<file path="config.mk">
export PLATFORM = ihp-sg13g2
export DESIGN_NAME = busoff_rec_ctrl
export DESIGN_NICKNAME = d
export VERILOG_FILES = /design/src/rtl/busoff_rec_pkg.sv /design/src/rtl/rec_run_detect.sv /design/src/rtl/busoff_rec_ctrl.sv
export SDC_FILE = /design/constraint.sdc
export NUM_CORES = 1
export LEC_CHECK = 0
export BUFFER_PORTS_ARGS = -buffer_cell sg13g2_buf_2
export CELL_PAD_IN_SITES_DETAIL_PLACEMENT = 1
export CELL_PAD_IN_SITES_GLOBAL_PLACEMENT = 1
export CORE_MARGIN = 20
export CORE_UTILIZATION = 38
export CTS_CLUSTER_SIZE = 5
export DETAILED_ROUTE_END_ITERATION = 16
export GPL_TIMING_DRIVEN = 0
export PLACE_DENSITY = 0.75
export SYNTH_ARGS = -nofsm -noshare
export SYNTH_HDL_FRONTEND = slang
export SYNTH_SLANG_ARGS = --single-unit
</file>
<file path="constraint.sdc">
create_clock -name clock -period 1.1 [get_ports clock]
set_input_delay 0.22 -clock clock [delete_from_list [all_inputs] [get_ports clock]]
set_output_delay 0.22 -clock clock [all_outputs]
set_load 0.01 [all_outputs]
</file>
<file path="src/rtl/busoff_rec_pkg.sv">
// Shared definitions for the bus-off recovery controller: FSM states and
// the recovery thresholds (11 recessive bits per sequence, 128 sequences).
package busoff_rec_pkg;

  typedef enum logic [1:0] {
    IDLE  = 2'd0,
    HOLD  = 2'd1,
    COUNT = 2'd2,
    DONE  = 2'd3
  } rec_state_t;

  localparam logic [3:0] REC_RUN_LEN    = 4'd11;
  localparam logic [7:0] REC_SEQ_TARGET = 8'd128;

endpackage

</file>
<file path="src/rtl/rec_run_detect.sv">
// Recessive-run detector: counts consecutive recessive samples and flags the
// sample that completes a run of REC_RUN_LEN bits. The completing sample
// wraps the count back to zero so bit_count never exceeds REC_RUN_LEN-1.
module rec_run_detect
  import busoff_rec_pkg::*;
(
  input  logic       clock,
  input  logic       reset,
  input  logic       clear,
  input  logic       enable,
  input  logic       sample,
  input  logic       rxbit,
  output logic [3:0] bit_count,
  output logic       run_done
);

  assign run_done = enable && sample && rxbit &&
                    (bit_count == (REC_RUN_LEN - 4'd1));

  // Track the current recessive run; dominant samples restart it.
  always_ff @(posedge clock) begin
    if (!reset) begin
      bit_count <= '0;
    end else if (clear) begin
      bit_count <= '0;
    end else if (enable && sample) begin
      if (!rxbit || run_done) begin
        bit_count <= '0;
      end else begin
        bit_count <= bit_count + 4'd1;
      end
    end
  end

endmodule

</file>
<file path="src/rtl/busoff_rec_ctrl.sv">
// Bus-off recovery controller: after the node enters bus-off, counts 128
// sequences of 11 consecutive recessive bits and then signals rec_done.
// Optional macro BUSOFF_MANUAL_RESTART_EN: wait in HOLD for restart_req
// before counting starts. Without it, counting starts right after busoff rises.
module busoff_rec_ctrl
  import busoff_rec_pkg::*;
(
  input  logic       clock,
  input  logic       reset,
  input  logic       busoff,
  input  logic       sample,
  input  logic       rxbit,
  input  logic       restart_req,
  output logic       rec_active,
  output logic       rec_done,
  output logic [7:0] seq_count,
  output logic [3:0] bit_count
);

  rec_state_t state;
  rec_state_t state_next;
  logic       run_done;
  logic       run_clear;
  logic       run_enable;
  logic       seq_last;

  // Counting only happens in COUNT; losing busoff aborts immediately.
  assign run_enable = (state == COUNT);
  assign run_clear  = (state != COUNT) || !busoff;
  assign seq_last   = run_done && (seq_count == (REC_SEQ_TARGET - 8'd1));

  assign rec_active = (state == COUNT);
  assign rec_done   = (state == DONE);

`ifndef BUSOFF_MANUAL_RESTART_EN
  logic unused_restart_req;
  assign unused_restart_req = restart_req;
`endif

  rec_run_detect u_run_detect (
    .clock     (clock),
    .reset     (reset),
    .clear     (run_clear),
    .enable    (run_enable),
    .sample    (sample),
    .rxbit     (rxbit),
    .bit_count (bit_count),
    .run_done  (run_done)
  );

  // State register.
  always_ff @(posedge clock) begin
    if (!reset) begin
      state <= IDLE;
    end else begin
      state <= state_next;
    end
  end

  // Next-state decode; busoff=0 always wins over sample progress.
  always_comb begin
    state_next = state;
    case (state)
      IDLE: begin
        if (busoff) begin
`ifdef BUSOFF_MANUAL_RESTART_EN
          state_next = HOLD;
`else
          state_next = COUNT;
`endif
        end
      end
      HOLD: begin
`ifdef BUSOFF_MANUAL_RESTART_EN
        if (!busoff) begin
          state_next = IDLE;
        end else if (restart_req) begin
          state_next = COUNT;
        end
`else
        state_next = IDLE;
`endif
      end
      COUNT: begin
        if (!busoff) begin
          state_next = IDLE;
        end else if (seq_last) begin
          state_next = DONE;
        end
      end
      DONE: begin
        if (!busoff) begin
          state_next = IDLE;
        end
      end
      default: state_next = IDLE;
    endcase
  end

  // Completed-sequence counter: zero outside COUNT/DONE, frozen in DONE.
  always_ff @(posedge clock) begin
    if (!reset) begin
      seq_count <= '0;
    end else if (!busoff || state == IDLE || state == HOLD) begin
      seq_count <= '0;
    end else if (state == COUNT && run_done && seq_count != REC_SEQ_TARGET) begin
      seq_count <= seq_count + 8'd1;
    end
  end

endmodule

</file>
<file path="ihp-sg13g2_excerpts/config.mk">
# From ihp-sg13g2/config.mk (excerpt)
# A value set with ?= is a default, which the design's own settings replace.
export DONT_USE_CELLS += \
sg13g2_lgcp_1 \
sg13g2_sighold \
sg13g2_slgcp_1 \
sg13g2_dfrbp_2
export CORE_MARGIN ?= 17.5
export PLACE_DENSITY ?= 0.65
export MIN_ROUTING_LAYER    ?= Metal2
export MAX_ROUTING_LAYER    ?= Metal5
</file>
<file path="ihp-sg13g2_excerpts/tech.lef">
# From ihp-sg13g2/lef/sg13g2_tech.lef (excerpt)
LAYER Metal1
  TYPE ROUTING ;
  DIRECTION HORIZONTAL ;
  PITCH 0.42 ;
  WIDTH 0.16 ;
END Metal1
LAYER Metal2
  TYPE ROUTING ;
  DIRECTION VERTICAL ;
  PITCH 0.48 ;
  WIDTH 0.20 ;
END Metal2
LAYER Metal3
  TYPE ROUTING ;
  DIRECTION HORIZONTAL ;
  PITCH 0.42 ;
  WIDTH 0.20 ;
END Metal3
LAYER Metal4
  TYPE ROUTING ;
  DIRECTION VERTICAL ;
  PITCH 0.48 ;
  WIDTH 0.20 ;
END Metal4
LAYER Metal5
  TYPE ROUTING ;
  DIRECTION HORIZONTAL ;
  PITCH 0.42 ;
  WIDTH 0.20 ;
END Metal5
# From ihp-sg13g2/lef/sg13g2_stdcell.lef (excerpt)
SITE CoreSite
  CLASS CORE ;
  SIZE 0.48 BY 3.78 ;
END CoreSite
</file>
<file path="ihp-sg13g2_excerpts/setRC.tcl">
# From ihp-sg13g2/setRC.tcl (excerpt)
# Resistance in kohm and capacitance in pF, per um of wire. Final timing uses extracted values instead.
set_layer_rc -layer Metal2 -resistance 2.53519E-03 -capacitance 1.69121E-04
set_layer_rc -layer Metal3 -resistance 1.54329E-03 -capacitance 1.82832E-04
set_layer_rc -layer Metal4 -resistance 6.31424E-04 -capacitance 1.66454E-04
set_layer_rc -layer Metal5 -resistance 6.84051E-04 -capacitance 8.57431E-05
set_wire_rc -signal -resistance 2.07259E-03 -capacitance 1.73072E-04
set_wire_rc -clock -resistance 2.48603E-03 -capacitance 1.44812E-04
</file>
<file path="ihp-sg13g2_excerpts/cells.lib">
/* Parts of the Liberty data used for synthesis and timing (excerpt, values as in the source). It
   holds, for a selection of cell families, the type with the most instances after synthesis (run
   1). Some cells of the worst setup path after layout (run 1) are included. Some of that path's
   arcs have their delay table, with only the index points near the path's slews and loads. The
   other tables are samples, cut to their first index points. Everything else is left out. */
/* ihp-sg13g2/lib/sg13g2_stdcell_typ_1p20V_25C.lib */
library (sg13g2_stdcell_typ_1p20V_25C) {
  delay_model : table_lookup;
  capacitive_load_unit (1,pf);
  leakage_power_unit : "1pW";
  time_unit : "1ns";
  voltage_unit : "1V";
  nom_temperature : 25;
  nom_voltage : 1.2;
  operating_conditions (sg13g2_stdcell_typ_1p20V_25C) {
    process : 1;
    temperature : 25;
    voltage : 1.2;
  }
  lu_table_template (TIMING_DELAY_7x7ds1) {
    variable_1 : input_net_transition;
    variable_2 : total_output_net_capacitance;
  }
  power_lut_template (passive_POWER_7x1ds1) {
    variable_1 : input_transition_time;
  }
  cell (sg13g2_a21oi_1) {
    area : 9.072;
    cell_leakage_power : 114.477;
    pin (Y) {
      direction : "output";
      function : "!((A1*A2)+B1)";
      timing () {
        related_pin : "A2";
        timing_sense : negative_unate;
        timing_type : combinational;
        cell_rise (TIMING_DELAY_7x7ds1) {
          index_1 ("0.0186, 0.0966");
          index_2 ("0.001, 0.0234");
          values ( \
            "0.0549455, 0.186451", \
            "0.0831245, 0.219637" \
          );
        }
      }
    }
    pin (A1) {
      direction : "input";
      capacitance : 0.00301392;
    }
    pin (A2) {
      direction : "input";
      capacitance : 0.00304949;
    }
    pin (B1) {
      direction : "input";
      capacitance : 0.00287829;
    }
  }
  cell (sg13g2_buf_2) {
    area : 9.072;
    pin (X) {
      direction : "output";
      function : "A";
      timing () {
        related_pin : "A";
        timing_sense : positive_unate;
        timing_type : combinational;
        cell_fall (TIMING_DELAY_7x7ds1) {
          index_1 ("0.0186, 0.0966, 0.174");
          index_2 ("0.001, 0.0468");
          values ( \
            "0.0610477, 0.122568", \
            "0.0973287, 0.160149", \
            "0.121182, 0.185907" \
          );
        }
      }
    }
    pin (A) {
      direction : "input";
      capacitance : 0.00261926;
    }
  }
  cell (sg13g2_buf_8) {
    area : 23.5872;
    pin (X) {
      direction : "output";
      function : "A";
      timing () {
        related_pin : "A";
        timing_sense : positive_unate;
        timing_type : combinational;
        cell_fall (TIMING_DELAY_7x7ds1) {
          index_1 ("0.0186, 0.0966");
          index_2 ("0.001, 0.1872");
          values ( \
            "0.0630408, 0.128584", \
            "0.100198, 0.166951" \
          );
        }
      }
    }
    pin (A) {
      direction : "input";
      capacitance : 0.00856578;
    }
  }
  cell (sg13g2_dfrbpq_1) {
    area : 48.9888;
    cell_leakage_power : 510.516;
    pin (Q) {
      direction : "output";
      function : "IQ";
    }
    pin (CLK) {
      direction : "input";
      capacitance : 0.00276968;
      internal_power () {
        rise_power (passive_POWER_7x1ds1) {
          index_1 ("0.0186, 0.0966, 0.174");
          values ( \
            "0.0110468, 0.0106605, 0.0106869" \
          );
        }
      }
    }
    pin (D) {
      direction : "input";
      capacitance : 0.00141962;
    }
    pin (RESET_B) {
      direction : "input";
      capacitance : 0.00508666;
    }
    ff (IQ,IQN) {
      clear : "RESET_B'";
      clocked_on : "CLK";
      next_state : "D";
    }
  }
  cell (sg13g2_dfrbpq_2) {
    area : 50.8032;
    pin (Q) {
      direction : "output";
      function : "IQ";
      timing () {
        related_pin : "CLK";
        timing_sense : non_unate;
        timing_type : rising_edge;
        cell_fall (TIMING_DELAY_7x7ds1) {
          index_1 ("0.0186, 0.0966");
          index_2 ("0.001, 0.0468");
          values ( \
            "0.166796, 0.229169", \
            "0.204373, 0.266674" \
          );
        }
      }
    }
    pin (CLK) {
      direction : "input";
      capacitance : 0.00277906;
    }
    pin (D) {
      direction : "input";
      capacitance : 0.00142328;
    }
    pin (RESET_B) {
      direction : "input";
      capacitance : 0.00513072;
    }
    ff (IQ,IQN) {
      clear : "RESET_B'";
      clocked_on : "CLK";
      next_state : "D";
    }
  }
  cell (sg13g2_nand3b_1) {
    area : 12.7008;
    pin (Y) {
      direction : "output";
      function : "!(!A_N*B*C)";
      timing () {
        related_pin : "A_N";
        timing_sense : positive_unate;
        timing_type : combinational;
        cell_fall (TIMING_DELAY_7x7ds1) {
          index_1 ("0.0186, 0.0966, 0.174");
          index_2 ("0.001, 0.0234, 0.039");
          values ( \
            "0.0761481, 0.214057, 0.307378", \
            "0.107709, 0.245637, 0.339225", \
            "0.127132, 0.265134, 0.35891" \
          );
        }
      }
    }
    pin (A_N) {
      direction : "input";
      capacitance : 0.00222256;
    }
    pin (B) {
      direction : "input";
      capacitance : 0.00297309;
    }
    pin (C) {
      direction : "input";
      capacitance : 0.00298984;
    }
  }
  cell (sg13g2_nor2_1) {
    area : 7.2576;
    cell_leakage_power : 82.9235;
    pin (Y) {
      direction : "output";
      function : "!(A+B)";
    }
    pin (A) {
      direction : "input";
      capacitance : 0.00304068;
    }
    pin (B) {
      direction : "input";
      capacitance : 0.00291906;
    }
  }
  cell (sg13g2_or4_1) {
    area : 14.5152;
    pin (X) {
      direction : "output";
      function : "(A+B+C+D)";
      timing () {
        related_pin : "B";
        timing_sense : positive_unate;
        timing_type : combinational;
        cell_fall (TIMING_DELAY_7x7ds1) {
          index_1 ("0.0186, 0.0966");
          index_2 ("0.001, 0.0234");
          values ( \
            "0.181325, 0.268258", \
            "0.207851, 0.294941" \
          );
        }
      }
      timing () {
        related_pin : "D";
        timing_sense : positive_unate;
        timing_type : combinational;
        cell_fall (TIMING_DELAY_7x7ds1) {
          index_1 ("0.0186, 0.0966, 0.174, 0.3294");
          index_2 ("0.001, 0.0234, 0.039");
          values ( \
            "0.140717, 0.227439, 0.269335", \
            "0.166576, 0.253652, 0.295168", \
            "0.190548, 0.278023, 0.319844", \
            "0.228767, 0.317814, 0.359922" \
          );
        }
      }
    }
    pin (A) {
      direction : "input";
      capacitance : 0.00258785;
    }
    pin (B) {
      direction : "input";
      capacitance : 0.00249715;
    }
    pin (C) {
      direction : "input";
      capacitance : 0.00246439;
    }
    pin (D) {
      direction : "input";
      capacitance : 0.00238229;
    }
  }
}
</file>
* Use of the excerpt's cells after synthesis (run 1)
Cells by type:
- dfrbpq_1 | number 14, area 685.8 um2
- nor2_1 | number 9, area 65.3 um2
- a21oi_1 | number 6, area 54.4 um2
- or4_1 | number 5, area 72.6 um2
- nand3b_1 | number 1, area 12.7 um2
- other types (20) | number 51, area 580.6 um2
- all cells | number 86, area 1471.5 um2

* Cell delays on the worst setup path of the routed design (run 1)
Loads are pin plus wire capacitance. Wire resistance can move a delay away from a plain table lookup.
Start of the path: path type register -> register, launch clock arrival 0.1776 ns
Arcs:
- dfrbpq_2 | arc CLK -> Q, edges rise -> fall, wire delay to the input 0.0000 ns, slew at the input 0.0807 ns, load 0.0071 pF, cell delay 0.2050 ns, output arrival 0.3826 ns
- nand3b_1 | arc A_N -> Y, edges fall -> fall, wire delay to the input 0.0000 ns, slew at the input 0.0254 ns, load 0.0092 pF, cell delay 0.1294 ns, output arrival 0.5120 ns
- or4_1 | arc D -> X, edges fall -> fall, wire delay to the input 0.0001 ns, slew at the input 0.1002 ns, load 0.0128 pF, cell delay 0.2136 ns, output arrival 0.7258 ns
- buf_8 | arc A -> X, edges fall -> fall, wire delay to the input 0.0002 ns, slew at the input 0.0729 ns, load 0.0261 pF, cell delay 0.0978 ns, output arrival 0.8237 ns
- buf_2 | arc A -> X, edges fall -> fall, wire delay to the input 0.0001 ns, slew at the input 0.0266 ns, load 0.0185 pF, cell delay 0.0882 ns, output arrival 0.9121 ns
- or4_1 | arc B -> X, edges fall -> fall, wire delay to the input 0.0001 ns, slew at the input 0.0402 ns, load 0.0045 pF, cell delay 0.2022 ns, output arrival 1.1144 ns
- a21oi_1 | arc A2 -> Y, edges fall -> rise, wire delay to the input 0.0000 ns, slew at the input 0.0458 ns, load 0.0027 pF, cell delay 0.0750 ns, output arrival 1.1894 ns
At the end point: data arrival time 1.1894 ns, required time 1.1497 ns, setup slack -0.0397 ns

==> results.md, run 1 <==
- Status: finished with violations
- Failing checks: setup timing
- Core area: roughly 3500 µm²
- Share of the yosys chip area belonging to registers: 46.6%
- Skew-Pair Late Insertion Delay: 180 ps
- Leakage: roughly 90 nW
- Worst R2R Setup Slack: -40 ps
- WHS: 279 ps
- Setup TNS: -179 ps
- Most frequent CP cell: or4_1
- # DRC: 0
- Iter 0 DRT Violations: 38
- Diode count: 0
- Final Hold Viols: 0
- Register area: 697 µm²
- Initial antenna violation count: 0
- Final period utilization: 104%
- Pin count of the biggest net entering global routing: 9
- Well Taps: 0
- Avg Cell Area, Syn: between 15 and 20 µm²
- Final WS setup: -39.7 ps
- Die X: 102 µm
- DR WL Metal4: 17 µm
- Slew headroom: 93.2%
- RSZ-0062 raised after global routing: yes
- Die Y: around 100 µm
- CP cell instances: nand3b_1, or4_1, buf_8, buf_2, or4_1, a21oi_1
- Seq cells post-synth: 14
- Area grow syn2layout: 35.1%
- R2R Path End: seq_count[2]$_SDFFE_PP0P_
- Tightest Pin Transition: 170 ps
- Startpoint type of the worst setup path: register
- Synth unique cells: 25
- Fin crit period: between 1000 and 1500 ps
- Pwr Density: around 440 nW/µm²
- Placer Congestion: 0.473
- Starting Density: 41.9%
- Synth warnings: 1
- Worst setup EP type: register
- WL/cell: 22.9 µm
- Family with the most delay on the worst path: simple AND/OR/NAND/NOR gates
- Worst R2R Path Depth: 6
- Max-fanout violation count: 0
- Clock root cell: buf_2
- I/O Pins: 20
- Crit-path max FO: 4
- Final core occ: 56.6%
- Mapped cell area: about 1500 µm²
- Via count: 756
- CP Class: register to register
- Clock tree from TritonCTS: built
- WL Metal2: 1940 µm
- Mapped Cells: 86
- # fillers: 251
- Number of global-route vias before repair: about 800
- Die ar.: 10500 µm²
- Worst min-delay path category: primary input to register
- HPWL after DPL: 2280 µm
- Final Total Pwr: 0.000881 W
- Clk sinks: 14
- Capture point of the worst path: seq_count[2]$_SDFFE_PP0P_
- Worst-case vdd ir drop: 6.96 mV
- Skew final: between 7 and 8 ps
- FMAX: 877 MHz
- ANT nets after route: 0
- # rows: 15
- Final Setup Violations: 8
- Clock slew seen by the registers of the worst setup and hold paths: roughly 80 ps
- Share of cells above drive strength 1: 30.9%
- Pre-CTS setup slack: -286 ps
- H-tree depth: 1
- Critical Path Stages: 6
- IO Port Bufs: 18
- Max-slew violation count: 0
- First-pass DRT Iterations: 4
- Routed wire length: 3190 µm
- MaxCap Viol Count: 0
- Slowest CP cell: dfrbpq_2
- Worst r2r src: state[0]$_SDFFE_PN0P_
- Metal3 routed WL: 1230 µm
- CP startpoint: state[0]$_SDFFE_PN0P_
- Worst EP arrival: 1190 ps
- Nets: 147
- First-pass GRT wire length: about 5000 µm
- Worst EP required: 1150 ps
- CTS max path bufs: 2
- CP bufs+invs: 2
- Num CTS Buffers: 3
- Vias/cell: 5.44
- Post-cts hold buffer count: 0
- Area of the multi-input gates: approximately 700 µm²
- GRT Total Usage: 4.40%
- CP max stage delay: 210 ps
- GRT Residual Overflow: 0
==> cells in the final DEF (no fill, tap or decap), drive strengths merged <==
master  Yosys  layout
inv         6       6
or3         2       2
nor2        9       9
nand4       2       2
and2        5       5
nor2b       1       1
nand3b      1       1
and4        2       2
or4         5       5
nor4        1       1
nor3        3       3
o21ai       5       5
a21o        2       2
mux2        3       3
tiehi       1      14
dfrbpq     14      14
or2         1       1
buf         3      43
nand2       4       4
a21oi       6       6
xor2        4       4
and3        2       2
nand3       4       4
==> worst min-delay path: stages <==
cell and delay (ps):
buf_2 70, and3_1 80, a21o_1 70
==> sequential cells by signal, indices dropped and copies added (netlist names) <==
name / cells
seq_count: 8
u_run_detect.bit_count: 4
state: 2
==> Yosys cell counts, drive strengths merged <==
master  instances  area [µm²]
dfrbpq         14         686
tiehi           1        7.26
nor2b           1        9.07
nor3            3        49.0
a21oi           6        54.4
or3             2        25.4
inv             6        32.7
nor2            9        65.3
or4             5        72.6
nand4           2        21.8
or2             1        9.07
nor4            1        10.9
buf             3        67.1
o21ai           5        45.4
and2            5        45.4
xor2            4        58.1
nand3b          1        12.7
nand3           4        36.3
a21o            2        25.4
nand2           4        29.0
and4            2        29.0
and3            2        25.4
mux2            3        54.4
==> metrics by stage <==
| stage | instance area (µm²) | instances |
|---|---|---|
| 2_1_floorplan | 1570 | 99 |
| 5_1_grt | 1990 | 139 |
| 3_5_place_dp | 1740 | 119 |
| 6_report | 1990 | 139 |
| 4_1_cts | 1940 | 136 |
| 3_3_place_gp | 1730 | 117 |
==> worst min-delay path by stage <==
stage | startpoint | cells past startpoint | endpoint
final | busoff | 3 | state[1]$_SDFFE_PN0P_
after global placement | seq_count[3]$_SDFFE_PP0P_ | 2 | seq_count[3]$_SDFFE_PP0P_
after CTS | busoff | 3 | state[1]$_SDFFE_PN0P_
after global routing | busoff | 3 | state[1]$_SDFFE_PN0P_
after floorplan | state[0]$_SDFFE_PN0P_ | 2 | state[0]$_SDFFE_PN0P_
after detailed placement | state[0]$_SDFFE_PN0P_ | 2 | state[0]$_SDFFE_PN0P_
==> final cells by class <==
cell class | instances | share of cell area, %
repair buffers | 37 | 17.2
clock buffers | 3 | 1.37
multi-input cells | 62 | 35.9
flip-flops and latches | 14 | 35.0
plain buffers | 3 | 3.83
inverters | 6 | 1.64
tie cells | 14 | 5.11
==> cell families after synthesis <==
group                     Yosys count  synth area share, %
DFF                                14                 46.6
xor gates and xnor gates            4                 3.95
and+or+nand+nor                    42                 30.0
other                               1                0.493
muxes                               3                 3.70
AOI/OAI and AO/OA                  13                 8.51
buffers and inverters               9                 6.78
==> power breakdown <==
group	internal [W]	switching [W]	total (W)
Combinational	0.0000155	0.0000246	0.0000402
Sequential	0.000685	0.000000998	0.000686
Clock	0.0000551	0.000100	0.000155
==> timing repair <==
| item | in CTS | in global routing |
|---|---|---|
| setup endpoints to repair | 8 | 15 |
| setup buffers | 14 | 4 |
| gates resized for setup | 13 | 7 |
| pin swaps | 10 | 8 |
| gates cloned | 0 | 0 |
==> routing by layer <==
metal	part of all wire (%)	track usage [%]
Metal2	61	12.8
Metal3	39	5.75
Metal4	0.53	0
Metal5	0	0
(Power assumes the default switching activity.)
==> inputs of run 2 (changes only) <==
- ABC_CLOCK_PERIOD_IN_PS: not set -> 1100
- PLACE_DENSITY: 0.75 -> not set
- PLACE_DENSITY_LB_ADDON: not set -> 0.1
==> results.md, run 2 (synthesis gave the netlist of run 1 again) <==
- WHS Endpoint: state[1]$_SDFFE_PN0P_
- Worst R2R Setup Slack: -30 ps (about the same)
- Share of cells above drive strength 1: 29.2% (-1.7 points)
- Pwr Density: 447 nW/µm² (+0.99%)
- # DRC: 0 (unchanged)
- # rows: 15 (unchanged)
- # fillers: 255 (+1.6%)
- Pre-CTS setup slack: -285 ps (+1.27 ps)
- Final WS setup: -33.8 ps (+5.85 ps)
- Starting Density: 41.9% (unchanged)
- Final period utilization: 103% (-0.53 points)
- H-tree depth: 1 (unchanged)
- ANT nets after route: 0 (unchanged)
- MaxCap Viol Count: 0 (unchanged)
- WHS: 280 ps (+1.17 ps)
- Vias/cell: 5.33 (-2.0%)
- CTS max path bufs: 2 (unchanged)
- Iter 0 DRT Violations: 17 (-55%)
- Core area: 3510 µm² (unchanged)
- R2R Path End: seq_count[5]$_SDFFE_PP0P_
- Die X: 102 µm (unchanged)
- Diode count: 0 (unchanged)
- Final Setup Violations: 8 (unchanged)
- Clock slew seen by the registers of the worst setup and hold paths: 80 ps (about the same)
- WL/cell: 23.0 µm (+0.44%)
- Max reg flops: 8 (unchanged)
- Skew final: 2.45 ps (-5.14 ps)
- Die Y: 102 µm (unchanged)
- CP Class: register to register
- Failing checks: setup timing
- Fin crit period: 1130 ps (-5.85 ps)
- Routed wire length: 3150 µm (-1.0%)
- RSZ-0062 raised after global routing: yes
- Worst EP arrival: 1210 ps (+20 ps)
- First-pass GRT wire length: 4800 µm (-5.8%)
- Worst Hold Launch: busoff
- Most frequent cells in the layout: buf_2, buf_1, tiehi, nor2_1, dfrbpq_2
- Startpoint type of the worst setup path: register
- Max-slew violation count: 0 (unchanged)
- Worst R2R Path Depth: 7 (+1)
- Worst setup EP type: register
- Register area: 702 µm² (+0.78%)
- First-pass DRT Iterations: 4 (unchanged)
- Final core occ: 56.2% (-0.41 points)
- Top reg by flops: seq_count
- Skew-Pair Late Insertion Delay: 180 ps (about the same)
- Clk sinks: 14 (unchanged)
- Worst min-delay path category: primary input to register
- Max-fanout violation count: 0 (unchanged)
- Worst-case vdd ir drop: 1.83 mV (-74%)
- Fin cells: 137 (-1.4%)
- IO Port Bufs: 18 (unchanged)
- Initial antenna violation count: 0 (unchanged)
- Num CTS Buffers: 3 (unchanged)
- Via count: 730 (-3.4%)
- Clock root cell: buf_2
- Final Hold Viols: 0 (unchanged)
- Most common cell after layout, fill and taps aside: buf_2
- Status: finished with violations
- Slew headroom: 92.1% (-1.1 points)
- I/O Pins: 20 (unchanged)
- Number of global-route vias before repair: 755 (-5.9%)
- HPWL after DPL: 2250 µm (-1.3%)
- Clock tree from TritonCTS: built
- Well Taps: 0 (unchanged)
- Crit-path max FO: 6 (+2)
- Leakage: 91.4 nW (+1.7%)
- GRT Total Usage: 4.09% (-0.32 points)
- Worst EP required: 1180 ps (+30 ps)
- Tightest Pin Transition: 198 ps (+27.7 ps)
- Placer Congestion: 0.478 (+1.1%)
- GRT Residual Overflow: 0 (unchanged)
- Die ar.: 10500 µm² (unchanged)
- Pin count of the biggest net entering global routing: 9 (unchanged)
- Area grow syn2layout: 34.2%
- Worst r2r src: u_run_detect.bit_count[2]$_SDFFE_PP0P_
- Nets: 145 (-1.4%)
- Area of the multi-input gates: 693 µm² (-2.8%)
- Placed cell count: 119 (unchanged)
- Largest registers: seq_count: 8 flops, u_run_detect.bit_count: 4 flops, state: 2 flops
- FMAX: 882 MHz (+0.52%)
- Hold path cells: 3 (unchanged)
## run 2: metrics by stage
step | instance area (µm²) | total power, W | setup TNS, ps
2_1_floorplan | 1570 | 0.000718 | 0
3_3_place_gp | 1730 | 0.000730 | -465
3_5_place_dp | 1740 | 0.000731 | -1650
4_1_cts | 1890 | 0.000881 | -427
5_1_grt | 1970 | 0.000902 | -592
6_report | 1970 | 0.000883 | -140
## run 2: worst max-delay path: stages (launching register included)
cell and delay, ps:
dfrbpq_2 210, or2_1 110, or4_1 210, buf_8 90, buf_16 70, buf_16 70
nor3_2 90, mux2_1 170
## run 2: metal layers
layer	track usage [%]	wire length [µm]
Metal2	10.4	1830
Metal3	6.43	1330
Metal5	0	0
Metal4	0	0
## run 2: area by class of cell
cell class / instances / share of cell area, %
plain buffers: 3 / 3.86
clock buffers: 3 / 1.38
inverters: 6 / 1.65
multi-input cells: 62 / 35.1
flip-flops and latches: 14 / 35.6
tie cells: 14 / 5.15
repair buffers: 35 / 17.3
## run 2: how the worst max path moves through the flow
stage                                      startpoint                         to  slack, ps
2_1_floorplan  u_run_detect.bit_count[0]$_SDFFE_PP0P_  seq_count[6]$_SDFFE_PP0P_         30
3_3_place_gp                                   sample  seq_count[7]$_SDFFE_PP0P_        -90
3_5_place_dp                                   sample  seq_count[7]$_SDFFE_PP0P_       -280
4_1_cts        u_run_detect.bit_count[0]$_SDFFE_PP0P_  seq_count[5]$_SDFFE_PP0P_        -60
5_1_grt                     seq_count[3]$_SDFFE_PP0P_  seq_count[7]$_SDFFE_PP0P_        -90
6_report       u_run_detect.bit_count[2]$_SDFFE_PP0P_  seq_count[5]$_SDFFE_PP0P_        -30
## run 2: power by group
part / switching, W / internal [W] / total, W
clock network: 0.000106 / 0.0000553 / 0.000161
registers: 0.00000148 / 0.000684 / 0.000686
logic: 0.0000220 / 0.0000143 / 0.0000363
total: 0.000129 / 0.000754 / 0.000883
## run 2: timing repair
item | 4_1_cts | 5_1_grt
hold endpoints to repair | 0 | 0
gates resized for setup | 11 | 8
setup endpoints to repair | 8 | 10
hold buffers | 0 | 0
setup buffers | 9 | 6
gates cloned | 0 | 0
pin swaps | 6 | 9
==> inputs of run 3 (changes only) <==
- GPL_TIMING_DRIVEN: 0 -> not set
==> results.md, run 3 (synthesis gave the netlist of run 1 again) <==
- Status: finished, final reports clean
- GRT Residual Overflow: 0 (unchanged)
- Most frequent CP cell: buf_8
- Top reg by flops: seq_count
- First-pass DRT Iterations: 3 (-1)
- HPWL after DPL: 2290 µm (+1.8%)
- CP cell instances: or2_1, or4_1, buf_8, buf_8, or3_1, a21oi_2
- Metal4 Use GR: 0% (unchanged)
- Slowest CP cell: or4_1
- # DRC: 0 (unchanged)
- Clock tree from TritonCTS: built
- Initial antenna violation count: 0 (unchanged)
- Via count: 732 (+0.27%)
- Sw Ratio: 13.4% (-1.3 points)
- Metal2 usage: 9.94% (-0.51 points)
- Core area: 3510 µm² (unchanged)
- CTS max path bufs: 2 (unchanged)
- Die X: 102 µm (unchanged)
- CP max stage delay: 230 ps (+20 ps)
- Worst EP required: 1150 ps (-30 ps)
- Share of cells above drive strength 1: 25.4% (-3.8 points)
- Final period utilization: 97.2% (-5.9 points)
- Worst R2R Path Depth: 6 (-1)
- WL/cell: 21.5 µm (-6.6%)
- Metal3 Use GR: 6.16% (-0.27 points)
- Final Hold Viols: 0 (unchanged)
- Placed cell count: 130 (+9.2%)
- Iter 0 DRT Violations: 27 (+10)
- Tightest Pin Transition: 222 ps (+23.7 ps)
- Hold path cells: 3 (unchanged)
- Part of the power in combinational logic: 4.2% (about the same)
- R2R Path End: seq_count[1]$_SDFFE_PP0P_
- Worst setup EP type: register
- Clk sinks: 14 (unchanged)
- Well Taps: 0 (unchanged)
- Worst-case vdd ir drop: 3.77 mV (+110%)
- Number of global-route vias before repair: 758 (+0.40%)
- Skew-Pair Late Insertion Delay: 170 ps (about the same)
- Nets: 146 (+0.69%)
- Final Setup Violations: 0 (-8)
- First-pass GRT wire length: 4680 µm (-2.4%)
- Die Y: 102 µm (unchanged)
- CP Class: register to register
- Worst r2r src: u_run_detect.bit_count[2]$_SDFFE_PP0P_
- Seq pwr share: 78.7% (+1.1 points)
- Die ar.: 10500 µm² (unchanged)
- Clock slew seen by the registers of the worst setup and hold paths: 70 ps (about the same)
- Largest registers: seq_count: 8 flops, u_run_detect.bit_count: 4 flops, state: 2 flops
- Family with the most delay on the worst path: simple AND/OR/NAND/NOR gates
- I/O Pins: 20 (unchanged)
- IO Port Bufs: 18 (unchanged)
- Vias/cell: 5.30 (-0.45%)
- Clk pwr share: 17.1% (-1.2 points)
- # fillers: 263 (+3.1%)
- Critical Path Stages: 6 (-1)
- Pwr Density: 457 nW/µm² (+2.0%)
- Most frequent cells in the layout: buf_2, buf_1, tiehi, dfrbpq_1, nor2_1
- Pin count of the biggest net entering global routing: 8 (-1)
- Sw Pwr: 0.000116 W (-10%)
- Fin cells: 138 (+0.73%)
- H-tree depth: 1 (unchanged)
- Worst EP arrival: 1120 ps (-90 ps)
- Worst R2R Setup Slack: 30 ps (+60 ps)
- ANT nets after route: 0 (unchanged)
- Crit-path max FO: 7 (+1)
- CP bufs+invs: 2 (-1)
- Num CTS Buffers: 3 (unchanged)
- GRT Total Usage: 3.90% (-0.19 points)
- Max reg flops: 8 (unchanged)
- P_int: 0.000753 W (about the same)
- Diode count: 0 (unchanged)
- Fin crit period: 1070 ps (-64.8 ps)
- Starting Density: 41.9% (unchanged)
- Layer with the highest usage: Metal2
- Startpoint type of the worst setup path: register
- Max-fanout violation count: 0 (unchanged)
- Area grow syn2layout: 29.5%
- Placer Congestion: 0.478 (about the same)
- MaxCap Viol Count: 0 (unchanged)
- Most common cell after layout, fill and taps aside: buf_2
- Skew final: 1.77 ps (-0.675 ps)
- WHS Endpoint: state[1]$_SDFFE_PN0P_
- Worst Hold Launch: busoff
- Max-slew violation count: 0 (unchanged)
- Clock root cell: buf_2
- WHS: 291 ps (+10.9 ps)
- Worst min-delay path category: primary input to register
- Leakage: 91.5 nW (+0.13%)
- Routed wire length: 2970 µm (-5.9%)
- # rows: 15 (unchanged)
- FMAX: 935 MHz (+6.1%)
- Slew headroom: 91.2% (-0.95 points)
==> run 3: power groups by stage <==
stage          logic [W]  registers, W  clock network (W)
2_1_floorplan  0.0000179      0.000700                  0
3_3_place_gp   0.0000333      0.000699                  0
3_5_place_dp   0.0000343      0.000699                  0
4_1_cts        0.0000344      0.000683           0.000160
5_1_grt        0.0000404      0.000681           0.000179
6_report       0.0000362      0.000685           0.000149
==> run 3: cell type report <==
type	count	area, µm²	area share, %
Multi-Input combinational cell	62	702	36.9
Sequential cell	14	691	36.3
Timing Repair Buffer	39	350	18.4
Tie cell	14	102	5.33
Inverter	6	32.7	1.71
Clock buffer	3	27.2	1.43
==> run 3: worst reg2reg max path: cells and delay by family (launching register included) <==
kind                   cells  stage delay (ps)
DFF                        1              200
and+or+nand+nor            3              490
buffers and inverters      2              190
AOI/OAI and AO/OA          1               80
==> run 3: repair_timing <==
action,CTS,global route
endpoints found under the setup margin,0,6
hold buffers,0,0
setup buffers,0,5
resized for setup,0,11
==> run 3: metal layers <==
layer	vias to the layer above	wire length (µm)
Metal1	406	-
Metal2	320	1720
Metal3	6	1220
Metal4	0	20
Metal5	-	0
==> run 3: worst max-delay path by stage <==
stage	from	endpoint	slack, ps
floorplan	u_run_detect.bit_count[0]$_SDFFE_PP0P_	seq_count[6]$_SDFFE_PP0P_	30
global placement	sample	state[1]$_SDFFE_PN0P_	-30
detailed placement	sample	seq_count[1]$_SDFFE_PP0P_	-40
CTS	u_run_detect.bit_count[2]$_SDFFE_PP0P_	seq_count[1]$_SDFFE_PP0P_	20
global route	u_run_detect.bit_count[2]$_SDFFE_PP0P_	seq_count[1]$_SDFFE_PP0P_	-10
finish	u_run_detect.bit_count[2]$_SDFFE_PP0P_	seq_count[1]$_SDFFE_PP0P_	30
==> run 3: metrics by stage <==
step	cell area (µm²)	TNS [ps]	setup WS (ps)	utilization [%]	total power, W
2_1_floorplan	1570	0	32.6	-	0.000718
4_1_cts	1810	0	15.1	51.7	0.000877
6_report	1910	0	31.0	54.3	0.000870
3_5_place_dp	1790	-116	-43.2	50.9	0.000734
3_3_place_gp	1790	-36.6	-25.5	50.9	0.000732
5_1_grt	1910	-54.9	-11.6	54.3	0.000901
